$ cat config.mk
export PLATFORM = asap7
export DESIGN_NAME = muon_report_tx
export DESIGN_NICKNAME = d
export VERILOG_FILES = /design/src/rtl/muon_report_pkg.sv /design/src/rtl/muon_report_tx_uart.sv /design/src/rtl/muon_report_tx.sv
export SDC_FILE = /design/constraint.sdc
export NUM_CORES = 1
export LEC_CHECK = 0
export BUFFER_PORTS_ARGS = -buffer_cell BUFx2_ASAP7_75t_R
export CORE_MARGIN = 1.2
export CORE_UTILIZATION = 40
export CORNER = TC
export DETAILED_ROUTE_END_ITERATION = 10
export GPL_TIMING_DRIVEN = 0
export PLACE_DENSITY = 0.56
export SLEW_MARGIN = 20
export SYNTH_ARGS = -nofsm -noshare
export SYNTH_HDL_FRONTEND = slang
export SYNTH_SLANG_ARGS = --single-unit
$ cat constraint.sdc
# times in ps, capacitances in fF
create_clock -name clk -period 470 [get_ports clk]
set_input_delay 0 -clock clk [delete_from_list [all_inputs] [get_ports clk]]
set_output_delay 0 -clock clk [all_outputs]
set_load 5 [all_outputs]
$ cat src/rtl/muon_report_pkg.sv
// Shared definitions for the muon report transmitter.
//   - ASCII constants used to build the report line
//   - FRAME_LEN for the plain (29-byte) and checksummed (32-byte) frames
//   - byte-FSM state enum shared by the top and the bit serialiser
//   - helpers: nibble -> ASCII digit, nibble -> uppercase hex, frame byte lookup
// Optional feature macro: REPORT_CHECKSUM_EN (appends "*HH" before CR LF).
package muon_report_pkg;

  localparam logic [7:0] ASCII_COLON = 8'h3A;
  localparam logic [7:0] ASCII_SPACE = 8'h20;
  localparam logic [7:0] ASCII_CR    = 8'h0D;
  localparam logic [7:0] ASCII_LF    = 8'h0A;
  localparam logic [7:0] ASCII_STAR  = 8'h2A;
  localparam logic [7:0] ASCII_QMARK = 8'h3F;
  localparam logic [7:0] ASCII_ZERO  = 8'h30;
  localparam logic [7:0] ASCII_A     = 8'h41;

  // "A:dddd B:dddd C:dddd D:dddd" - the part covered by the checksum
  localparam int DATA_LEN        = 27;
  localparam int FRAME_LEN_PLAIN = 29;
  localparam int FRAME_LEN_CSUM  = 32;
`ifdef REPORT_CHECKSUM_EN
  localparam int FRAME_LEN = FRAME_LEN_CSUM;
`else
  localparam int FRAME_LEN = FRAME_LEN_PLAIN;
`endif

  typedef enum logic [2:0] {IDLE, LOAD, START, DATA, STOP} state_t;

  // BCD nibble to ASCII digit; values above 9 are not BCD and print as '?'
  function automatic logic [7:0] nibble_ascii(input logic [3:0] n);
    return (n < 4'd10) ? (ASCII_ZERO + {4'd0, n}) : ASCII_QMARK;
  endfunction

  // Nibble to uppercase hex digit (0x37 + 10 = 'A')
  function automatic logic [7:0] hex_ascii(input logic [3:0] n);
    return (n < 4'd10) ? (ASCII_ZERO + {4'd0, n}) : (8'h37 + {4'd0, n});
  endfunction

  // Byte idx (0..26) of the data part; snap = {A, B, C, D}.
  // Each field is 7 bytes: letter, ':', four digits, ' ' (the last space
  // position of field D falls at index 27 and is never requested here).
  function automatic logic [7:0] field_byte(input logic [4:0] idx, input logic [63:0] snap);
    logic [1:0]  field;
    logic [2:0]  pos;
    logic [15:0] word;
    logic [3:0]  nib;
    if (idx < 5'd7) begin
      field = 2'd0; pos = idx[2:0];
    end else if (idx < 5'd14) begin
      field = 2'd1; pos = 3'(idx - 5'd7);
    end else if (idx < 5'd21) begin
      field = 2'd2; pos = 3'(idx - 5'd14);
    end else begin
      field = 2'd3; pos = 3'(idx - 5'd21);
    end
    case (field)
      2'd0:    word = snap[63:48];
      2'd1:    word = snap[47:32];
      2'd2:    word = snap[31:16];
      default: word = snap[15:0];
    endcase
    case (pos)
      3'd2:    nib = word[15:12];
      3'd3:    nib = word[11:8];
      3'd4:    nib = word[7:4];
      default: nib = word[3:0];
    endcase
    case (pos)
      3'd0:    return ASCII_A + {6'd0, field};
      3'd1:    return ASCII_COLON;
      3'd6:    return ASCII_SPACE;
      default: return nibble_ascii(nib);
    endcase
  endfunction

endpackage

$ cat src/rtl/muon_report_tx_uart.sv
// uart_tx_byte: 8N1 bit serialiser with its own bit timer.
// Ports:
//   clk, reset  system clock, synchronous active-high reset
//   load        accept data when ready=1
//   data [7:0]  byte to send, LSB first
//   ready       idle, or in the final cycle of the stop bit (back-to-back load)
//   tx          registered serial output, idle high
module uart_tx_byte
  import muon_report_pkg::*;
#(
  parameter int CLKS_PER_BIT = 868
) (
  input  logic       clk,
  input  logic       reset,
  input  logic       load,
  input  logic [7:0] data,
  output logic       ready,
  output logic       tx
);

  localparam int TW = (CLKS_PER_BIT > 1) ? $clog2(CLKS_PER_BIT) : 1;
  localparam logic [TW-1:0] TLAST = TW'(CLKS_PER_BIT - 1);

  state_t      state;
  logic [TW-1:0] timer;
  logic [2:0]  bit_idx;
  logic [7:0]  shift;
  logic        tx_q;

  // Accepting in the last stop cycle lets the next start bit follow with no gap.
  assign ready = (state == IDLE) || ((state == STOP) && (timer == TLAST));
  assign tx    = tx_q;

  always_ff @(posedge clk) begin
    if (reset) begin
      state   <= IDLE;
      timer   <= '0;
      bit_idx <= 3'd0;
      shift   <= 8'h00;
      tx_q    <= 1'b1;
    end else begin
      case (state)
        IDLE: begin
          tx_q    <= 1'b1;
          timer   <= '0;
          bit_idx <= 3'd0;
          if (load) begin
            shift <= data;
            tx_q  <= 1'b0;
            state <= START;
          end
        end
        START: begin
          if (timer == TLAST) begin
            timer   <= '0;
            bit_idx <= 3'd0;
            tx_q    <= shift[0];
            state   <= DATA;
          end else begin
            timer <= timer + 1'b1;
          end
        end
        DATA: begin
          if (timer == TLAST) begin
            timer <= '0;
            if (bit_idx == 3'd7) begin
              tx_q  <= 1'b1;
              state <= STOP;
            end else begin
              bit_idx <= bit_idx + 3'd1;
              shift   <= {1'b0, shift[7:1]};
              tx_q    <= shift[1];
            end
          end else begin
            timer <= timer + 1'b1;
          end
        end
        STOP: begin
          if (timer == TLAST) begin
            timer <= '0;
            if (load) begin
              shift <= data;
              tx_q  <= 1'b0;
              state <= START;
            end else begin
              state <= IDLE;
            end
          end else begin
            timer <= timer + 1'b1;
          end
        end
        default: begin
          state <= IDLE;
          tx_q  <= 1'b1;
        end
      endcase
    end
  end

endmodule

$ cat src/rtl/muon_report_tx.sv
// muon_report_tx: sends the four BCD result words as one ASCII line over UART 8N1,
//   "A:dddd B:dddd C:dddd D:dddd\r\n" (with REPORT_CHECKSUM_EN: "...D:dddd*HH\r\n").
// Ports:
//   clk, reset           system clock, synchronous active-high reset
//   start                request a frame; honoured only while busy=0
//   digits_A..digits_D   16-bit BCD words, [15:12] most significant; snapshotted on accept
//   tx                   UART serial output, idle high
//   busy                 high from the cycle after accept until frame end
//   done                 one-cycle pulse at frame end (busy already low in that cycle)
// Macro: REPORT_CHECKSUM_EN adds '*' and two hex digits (XOR of bytes 0..26).
module muon_report_tx
  import muon_report_pkg::*;
#(
  parameter int CLK_FREQ = 100_000_000,
  parameter int BAUD     = 115200
) (
  input  logic        clk,
  input  logic        reset,
  input  logic        start,
  input  logic [15:0] digits_A,
  input  logic [15:0] digits_B,
  input  logic [15:0] digits_C,
  input  logic [15:0] digits_D,
  output logic        tx,
  output logic        busy,
  output logic        done
);

  localparam int CLKS_PER_BIT = CLK_FREQ / BAUD;
  localparam logic [4:0] LAST = 5'(FRAME_LEN - 1);

  state_t      state;
  logic [4:0]  index;
  logic [63:0] snap;
  logic        busy_q;
  logic        done_q;
  logic [4:0]  sel;
  logic [7:0]  frame_byte;
  logic        byte_load;
  logic        byte_ready;

  assign busy = busy_q;
  assign done = done_q;

  // Byte to hand the serialiser: byte 0 in LOAD, otherwise the one after the byte in flight.
  always_comb begin
    sel = (state == LOAD) ? 5'd0 : (index + 5'd1);
  end

`ifdef REPORT_CHECKSUM_EN
  logic [7:0] csum;

  // XOR of the data part of the frame, from the snapshot.
  always_comb begin
    csum = 8'h00;
    for (int i = 0; i < DATA_LEN; i++) begin
      csum = csum ^ field_byte(5'(i), snap);
    end
  end
`endif

  // Frame multiplexer: data part from the snapshot, then the line tail.
  always_comb begin
    frame_byte = ASCII_LF;
    if (sel < 5'(DATA_LEN)) begin
      frame_byte = field_byte(sel, snap);
    end else begin
`ifdef REPORT_CHECKSUM_EN
      case (sel)
        5'd27:   frame_byte = ASCII_STAR;
        5'd28:   frame_byte = hex_ascii(csum[7:4]);
        5'd29:   frame_byte = hex_ascii(csum[3:0]);
        5'd30:   frame_byte = ASCII_CR;
        default: frame_byte = ASCII_LF;
      endcase
`else
      if (sel == 5'd27) begin
        frame_byte = ASCII_CR;
      end else begin
        frame_byte = ASCII_LF;
      end
`endif
    end
  end

  // DATA here means "frame in progress, a byte is in the serialiser".
  assign byte_load = (state == LOAD) ||
                     ((state == DATA) && byte_ready && (index != LAST));

  uart_tx_byte #(.CLKS_PER_BIT(CLKS_PER_BIT)) u_uart (
    .clk   (clk),
    .reset (reset),
    .load  (byte_load),
    .data  (frame_byte),
    .ready (byte_ready),
    .tx    (tx)
  );

  // Frame sequencing: accept/snapshot, byte index, busy and done.
  always_ff @(posedge clk) begin
    if (reset) begin
      state  <= IDLE;
      index  <= 5'd0;
      snap   <= 64'h0;
      busy_q <= 1'b0;
      done_q <= 1'b0;
    end else begin
      done_q <= 1'b0;
      case (state)
        IDLE: begin
          if (start) begin
            snap   <= {digits_A, digits_B, digits_C, digits_D};
            index  <= 5'd0;
            busy_q <= 1'b1;
            state  <= LOAD;
          end
        end
        LOAD: begin
          state <= DATA;
        end
        DATA: begin
          if (byte_ready) begin
            if (index == LAST) begin
              index  <= 5'd0;
              busy_q <= 1'b0;
              done_q <= 1'b1;
              state  <= IDLE;
            end else begin
              index <= index + 5'd1;
            end
          end
        end
        default: begin
          state  <= IDLE;
          busy_q <= 1'b0;
        end
      endcase
    end
  end

endmodule

==> results.json, run 1 <==
{
  "synth_area_um2": 79.7,
  "die_width_um": 16.5,
  "clock-skew-final_ps": 6.37,
  "cts_setup_buffers": 0,
  "finalSetupTns_ps": 0,
  "cp-endpoint": "u_uart.shift[0]",
  "max_clock_freq_mhz": 2190,
  "setup_viol": 0,
  "ant_nets": 0,
  "crit_path_start": "state[0]",
  "wl_m4_um": 128,
  "final_cell_mix": "294 x BUFx2, 97 x DFFHQNx1, 81 x OA211x2",
  "vias_per_cell": 6.99,
  "rrSetupSlack_ps": 13,
  "rows": 51,
  "path_clk_slew_ps": 35,
  "postSynth.asyncResetShare": 0,
  "ir_drop_mv": 1.83,
  "dieArea_um2": 273,
  "drt-m2-wl_um": 797,
  "yosysSeqAreaShare": 0.355,
  "final_common_cell": "BUFx2",
  "power.density_nw_per_um2": 5780,
  "cts_buffers": 9,
  "critPathMaxFanout": 10,
  "tightest_slew_ps": 78.1,
  "portBuffers": 69,
  "period_share": 0.972,
  "design.core.area_um2": 193,
  "ys_top_cells_by_area": "DFFHQNx1 36%, OA211x2 12%, NAND2x1 8.7%, BUFx2 3.8%, OR3x1 3.6%",
  "seqCellArea_um2": 28.3,
  "reg2reg_from": "state[0]",
  "run_status": "completed",
  "root_buffer": "BUFx4",
  "grt.total_usage": 0.0911,
  "cts_tree": "done",
  "dp.cells": 784,
  "die_h_um": 16.5,
  "grt_pass1_vias": 6475,
  "rsz0062_at_grt": "no",
  "avgRoutedWirePerCell_um": 2.03,
  "routed_wl_um": 2000,
  "final_cells": 984,
  "wl_m3_um": 1020,
  "maxCapViolCount": 0,
  "worstPathArrival_ps": 514,
  "worstPathRequired_ps": 527,
  "synth.distinct_cells": 40,
  "layout.nets": 944,
  "cts.sinks": 97,
  "fin_crit_ps": 457,
  "p_leak_nw": 95.1,
  "dp_hpwl_um": 1450,
  "end_kind": "register",
  "synth.net_count": 680,
  "syn_to_final_growth_pct": 30.6,
  "drive_above_1_share": 0.556,
  "highest_layer": "M7",
  "grt_pass1_wl_um": 3170,
  "hold_violations": 0,
  "reg2reg_depth": 11,
  "avgSynthCellArea_um2": 0.130,
  "grt.overflow.total": 0,
  "ys_ff_latch": 97,
  "first_pass_iters": 4,
  "vias": 6876,
  "io_pins": 70,
  "min_path_type": "in -> reg",
  "drt_iter0_drc": 103,
  "grt_max_degree": 19,
  "setup.worst_path.class": "reg -> reg",
  "synth.top_cell.area_share": 0.355,
  "antenna_cells": 0,
  "fillers": 1026,
  "multiInputGateArea_um2": 45.6,
  "ys.flop_type": "DFFHQNx1",
  "slew_headroom": 0.756,
  "postSynthCellCount": 613,
  "ys_warn_count": 1,
  "route.detailed.drc": 0,
  "clockBufferDepth": 2,
  "timing.final.max_slew_violations": 0,
  "insertion_delay_ps": 71,
  "cts_htree_levels": 3,
  "rr_endpoint": "u_uart.shift[0]",
  "gp_congestion": 0.571,
  "initial_core_util": 0.412,
  "yosys.area.top_type": "DFFHQNx1",
  "worstSetupStartpointType": "register"
}
==> cell families (layout without fill, tap and decap cells) <==
kind of cell           after synthesis  after routing  synth area share
AO/OA/AOI/OAI                      210            210             0.319
XOR/XNOR                            12             12            0.0243
buffers and inverters               92            361            0.0727
flip-flops                          97             97             0.355
AND/OR/NAND/NOR                    202            202             0.228
==> report_power, final <==
part,switching [mW],internal [mW]
Combinational,0.0629,0.0795
Sequential,0.0127,0.267
Clock,0.0970,0.0812
Total,0.173,0.428
==> per-stage QoR <==
stage / power, mW / setup WS [ps] / instance area [um2] / hold slack, ps / utilization
detailed placement: 0.402 / 11.7 / 87.7 / 32.7 / 0.453
CTS: 0.598 / 9.86 / 102 / -22.9 / 0.530
global route: 0.619 / 1.20 / 104 / 2.36 / 0.538
finish: 0.601 / 13.0 / 104 / 5.62 / 0.538
global placement: 0.402 / 15.9 / 87.7 / 32.9 / 0.453
floorplan: 0.379 / 61.1 / 79.7 / 9.09 / -
==> area by class of cell <==
type	count	share of cell area
Multi-Input combinational cell	424	0.438
Buffer	49	0.0377
Clock buffer	12	0.0170
Inverter	43	0.0181
Tap cell	102	0.0286
Timing Repair Buffer	253	0.177
Clock inverter	4	0.0112
Sequential cell	97	0.272
==> worst max-delay path: stages, from the launching register on <==
cell and delay [ps]:
DFFHQNx1 54, BUFx2 34, INVx1 28, NAND2x1 31
BUFx2 43, NAND3x1 35, BUFx3 40, OA211x2 42
OR4x1 49, NAND2x1 22, OA211x2 31, OA31x2 28
==> per-layer routing <==
| metal | track usage | vias up |
|---|---|---|
| M3 | 0.192 | 293 |
| M6 | 0 | 2 |
| M1 | - | 2753 |
| M5 | 0.0247 | 4 |
| M2 | 0.201 | 3773 |
| M4 | 0.0216 | 51 |
| M7 | 0 | - |
==> registers in the layout (all words and copies together), names as in the netlist <==
signal and count:
index 5, u_uart.state 3, u_uart.timer 10, u_uart.shift 7
state 2, busy 1, u_uart.tx 1, snap 64
u_uart.bit_idx 3, done 1
==> timing repair <==
item	CTS	global route
hold buffers	162	22
hold endpoints to repair	79	11
setup endpoints to repair	0	1
gates resized for setup	0	1
==> worst min path at each step <==
stage / start / endpoint / cells past startpoint
final: digits_C[3] / snap[19] / 5
after global routing: digits_C[3] / snap[19] / 5
after CTS: digits_C[11] / snap[27] / 3
after detailed placement: start / state[0] / 3
after global placement: start / state[0] / 3
after floorplan: start / state[0] / 2
==> synthesized netlist by cell type, types with 12 or more instances <==
cell / instances
AND2x2: 24
AND3x1: 18
AO21x1: 22
AOI21x1: 16
BUFx2: 42
DFFHQNx1: 97
INVx1: 43
NAND2x1: 79
NOR2x1: 14
OA211x2: 81
OA21x2: 25
OA222x2: 12
OAI21x1: 22
OR3x1: 33
No activity file was read; power rests on OpenSTA's default activity.
==> inputs of run 2 (changes only) <==
ABC_CLOCK_PERIOD_IN_PS = 470   (was unset)
SETUP_SLACK_MARGIN = 15.0   (was unset)
==> results.json, run 2 (same netlist as run 1, synthesis figures left out) <==
{
  "grt.total_usage": 0.0911,
  "cts_buffers": 9,
  "avgRoutedWirePerCell_um": 2.03,
  "cp_slowest_stage_delay_ps": 59,
  "clock-skew-final_ps": 6.63,
  "power.density_nw_per_um2": 5750,
  "maxCapViolCount": 0,
  "end_kind": "register",
  "drt-m2-wl_um": 796,
  "initial_core_util": 0.412,
  "final_area_um2": 105,
  "worstPathRequired_ps": 527,
  "timing.final.max_slew_violations": 0,
  "die_h_um": 16.5,
  "vias_per_cell": 6.93,
  "design.core.area_um2": 193,
  "io_pins": 70,
  "largest_register_ffs": 64,
  "reg_top3": "snap (64), u_uart.timer (10), u_uart.shift (7)",
  "rsz0062_at_grt": "no",
  "antenna_cells": 0,
  "run_status": "completed",
  "ir_drop_mv": 1.83,
  "route.detailed.drc": 0,
  "critPathMaxFanout": 10,
  "cts.sinks": 97,
  "first_pass_iters": 4,
  "cts_htree_levels": 3,
  "die_width_um": 16.5,
  "setup_viol": 0,
  "dieArea_um2": 273,
  "crit_chain": "BUFx6f > OR4x2 > XNOR2x2 > OA21x2 > OR2x2 > BUFx3 > OAI21x1 > AOI221x1 > NAND2x1 > OA211x2 > OA31x2",
  "drive_above_1_share": 0.560,
  "post-route-util": 0.541,
  "rrSetupSlack_ps": 32,
  "max_clock_freq_mhz": 2280,
  "crit_slowest_cell": "DFFHQNx1",
  "tightest_slew_ps": 78.5,
  "grt.overflow.total": 0,
  "cts_tree": "done",
  "dp_hpwl_um": 1450,
  "root_buffer": "BUFx4",
  "p_leak_nw": 96.4,
  "grt_max_degree": 19,
  "layout.nets": 950,
  "portBuffers": 69,
  "insertion_delay_ps": 71,
  "syn_to_final_growth_pct": 31.4,
  "final_cell_mix": "293 x BUFx2, 97 x DFFHQNx1, 81 x OA211x2",
  "wl_m4_um": 132,
  "hold_violations": 0,
  "drt_iter0_drc": 119,
  "path_clk_slew_ps": 32,
  "grt_pass1_wl_um": 3170,
  "finalSetupTns_ps": 0,
  "clockBufferDepth": 2,
  "worstPathArrival_ps": 495,
  "fin_crit_ps": 438,
  "setup_slack_ps": 31.8,
  "worstSetupStartpointType": "register",
  "period_share": 0.932,
  "top_register": "snap",
  "min_path_type": "in -> reg",
  "gp_congestion": 0.571,
  "final_common_cell": "BUFx2",
  "routed_wl_um": 2010,
  "wl_m3_um": 1030,
  "vias": 6858,
  "setup.worst_path.class": "reg -> reg",
  "p_total_mw": 0.602,
  "ant_nets": 0,
  "slew_headroom": 0.755,
  "placed_cell_area_um2": 87.7,
  "rows": 51,
  "grt_pass1_vias": 6475,
  "pre_cts_slack_ps": 11.7
}
## run 2: cell types whose count changed in the layout (fill, tap and decap cells not counted)
cell	previous run	this run
BUFx3	4	11
BUFx2	294	293
NAND3x2	0	1
NAND3x1	1	0
## run 2: through the flow
stage / hold WS (ps) / instances
6_report: 5.51 / 990
3_3_place_gp: 32.9 / 784
2_1_floorplan: 9.09 / 613
4_1_cts: -22.9 / 962
3_5_place_dp: 32.7 / 784
5_1_grt: 2.36 / 990
## run 2: repair_timing
action | in CTS | in global routing
pin swaps | 0 | 4
setup buffers | 0 | 6
setup endpoints to repair | 1 | 3
gates resized for setup | 1 | 2
hold buffers | 162 | 22
hold endpoints to repair | 79 | 11
## run 2: worst max-delay path: cells and delay by family, from the launching register on
family,cells,cell delay (ps)
compound gates,5,150
simple gates,3,113
flops,1,59
buf+inv,2,58
xor+xnor,1,41
## run 2: final timing paths
path,start,endpoint,cells past startpoint
worst max register to register,index[0],u_uart.shift[0],11
worst min register to register,u_uart.timer[7],u_uart.timer[7],1
worst min-delay path,start,state[0],6
worst max-delay path,index[0],u_uart.shift[0],11
## run 2: layout make-up
type,count,area (um2)
clock inverters,4,1.17
flip-flops and latches,97,28.3
clock buffers,12,1.76
well taps,102,2.97
fillers,1029,88.6
multi-input cells,424,45.7
repair buffers,259,19.0
plain buffers,49,3.94
inverters,43,1.88
## run 2: where the power goes
group	switching (mW)	internal, mW
clock	0.0972	0.0812
combinational	0.0632	0.0799
sequential	0.0128	0.267
## run 2: per-layer routing
layer  vias up  part of all wire  global-route usage
M1        2764                 -                   -
M2        3753              0.40               0.201
M3         286              0.51               0.192
M4          51             0.066              0.0216
M5           2             0.023              0.0247
M6           2                 0                   0
M7           -            0.0015                   0
==> inputs of run 3 (changes only) <==
PLACE_DENSITY = 0.63   (was 0.56)
==> results.json, run 3 (same netlist as run 1, synthesis figures left out) <==
{
  "placed_cell_area_um2": 87.7,
  "root_buffer": "BUFx4",
  "grt_max_degree": 20,
  "run_status": "completed",
  "gp_congestion": 0.572,
  "p_sw_frac": 0.301,
  "ir_drop_mv": 2.04,
  "whs_ps": 4.85,
  "max_clock_freq_mhz": 2270,
  "grt_pass1_vias": 6701,
  "p_leak_nw": 94.9,
  "die_h_um": 16.5,
  "power.density_nw_per_um2": 5690,
  "drt_iter0_drc": 164,
  "clock-skew-final_ps": 6.95,
  "drive_above_1_share": 0.556,
  "hold_violations": 0,
  "cts_buffers": 9,
  "ant_nets": 0,
  "final_cell_mix": "292 x BUFx2, 97 x DFFHQNx1, 81 x OA211x2",
  "top_register": "snap",
  "cts.sinks": 97,
  "portBuffers": 69,
  "rrSetupSlack_ps": 29,
  "dp_hpwl_um": 1400,
  "grt_pass1_wl_um": 3160,
  "die_width_um": 16.5,
  "cts_tree": "done",
  "vias_per_cell": 7.04,
  "avgRoutedWirePerCell_um": 2.01,
  "clockBufferDepth": 2,
  "end_kind": "register",
  "layout.nets": 943,
  "initial_core_util": 0.412,
  "tightest_slew_ps": 79.6,
  "maxCapViolCount": 0,
  "crit_chain": "BUFx6f > OR4x2 > XNOR2x2 > AO21x1 > BUFx2 > OA222x2 > OAI21x1 > AO32x1 > OR3x1 > OA21x2 > OA211x2",
  "vias": 6919,
  "antenna_cells": 0,
  "cts_htree_levels": 3,
  "cts_setup_buffers": 0,
  "design.core.area_um2": 193,
  "worstPathRequired_ps": 536,
  "cp_slowest_stage_delay_ps": 62,
  "final_area_um2": 104,
  "timing.final.max_slew_violations": 0,
  "switching_power_mw": 0.178,
  "setup_viol": 0,
  "p_int_mw": 0.414,
  "p_seq_frac": 0.473,
  "slew_headroom": 0.751,
  "route.detailed.drc": 0,
  "final_common_cell": "BUFx2",
  "rows": 51,
  "syn_to_final_growth_pct": 30.4,
  "period_share": 0.939,
  "fin_crit_ps": 441,
  "reg_top3": "snap (64), u_uart.timer (10), u_uart.shift (7)",
  "path_clk_slew_ps": 33,
  "critPathMaxFanout": 10,
  "finalSetupTns_ps": 0,
  "dieArea_um2": 273,
  "io_pins": 70,
  "crit_slowest_cell": "OR4x2",
  "pwr-share-clk": 0.285,
  "min_path_type": "in -> reg",
  "insertion_delay_ps": 71,
  "rsz0062_at_grt": "no",
  "largest_register_ffs": 64,
  "setup.worst_path.class": "reg -> reg",
  "grt.total_usage": 0.0894,
  "grt.overflow.total": 0,
  "p_total_mw": 0.592,
  "worstPathArrival_ps": 507,
  "p_comb_frac": 0.242,
  "first_pass_iters": 4,
  "routed_wl_um": 1980,
  "worstSetupStartpointType": "register"
}
==> run 3: cell types whose count changed in the layout (fill, tap and decap cells not counted), sizes merged <==
cell and delta:
BUF -9, INV +2
==> run 3: final cells by class <==
cell class              instances  area, um2
inverters                      43       1.88
fillers                       973       89.4
plain buffers                  49       3.94
clock inverters                 6       1.39
clock buffers                  10       1.36
repair buffers                252       18.4
well taps                     102       2.97
flip-flops and latches         97       28.3
multi-input cells             424       45.7
==> run 3: what timing repair did <==
action	in CTS	in global routing
hold buffers	161	22
pin swaps	0	0
endpoints found under the setup margin	1	4
hold endpoints to repair	79	11
resized for setup	1	2
==> run 3: routing by layer <==
metal | wire length [um] | global-route usage | part of all wire | vias to the layer above
M1 | - | - | - | 2750
M2 | 758 | 0.194 | 0.38 | 3781
M3 | 1040 | 0.195 | 0.52 | 343
M4 | 141 | 0.0196 | 0.071 | 43
M5 | 37 | 0.0209 | 0.019 | 2
M6 | 1 | 0 | 0.00051 | 0
M7 | 0 | 0 | 0 | -
==> run 3: worst paths after layout <==
| check | start | end | cells after the start |
|---|---|---|---|
| setup / recovery | index[1] | u_uart.shift[2] | 11 |
| hold / removal | reset | u_uart.shift[1] | 6 |
| setup reg to reg | index[1] | u_uart.shift[2] | 11 |
| hold reg to reg | u_uart.timer[7] | u_uart.timer[7] | 1 |
==> run 3: per-stage QoR <==
| stage | util | setup WS [ps] | std cells |
|---|---|---|---|
| after floorplan | - | 61.1 | 613 |
| after global placement | 0.453 | 13.2 | 784 |
| after detailed placement | 0.453 | 14.2 | 784 |
| after CTS | 0.528 | 19.2 | 961 |
| after global routing | 0.537 | 18.4 | 983 |
| final | 0.537 | 28.8 | 983 |
==> run 3: worst max-delay path, delay by kind of cell, from the launching register on <==
family          cells  cell delay (ps)
compound gates      6              174
flops               1               58
simple gates        2               93
xor+xnor            1               48
buf+inv             2               60
==> run 3: power groups by stage <==
stage	registers, mW	clock network [mW]	logic [mW]
global placement	0.290	0	0.111
detailed placement	0.290	0	0.111
global route	0.281	0.177	0.150
CTS	0.280	0.170	0.138
finish	0.280	0.169	0.143
floorplan	0.288	0	0.0903
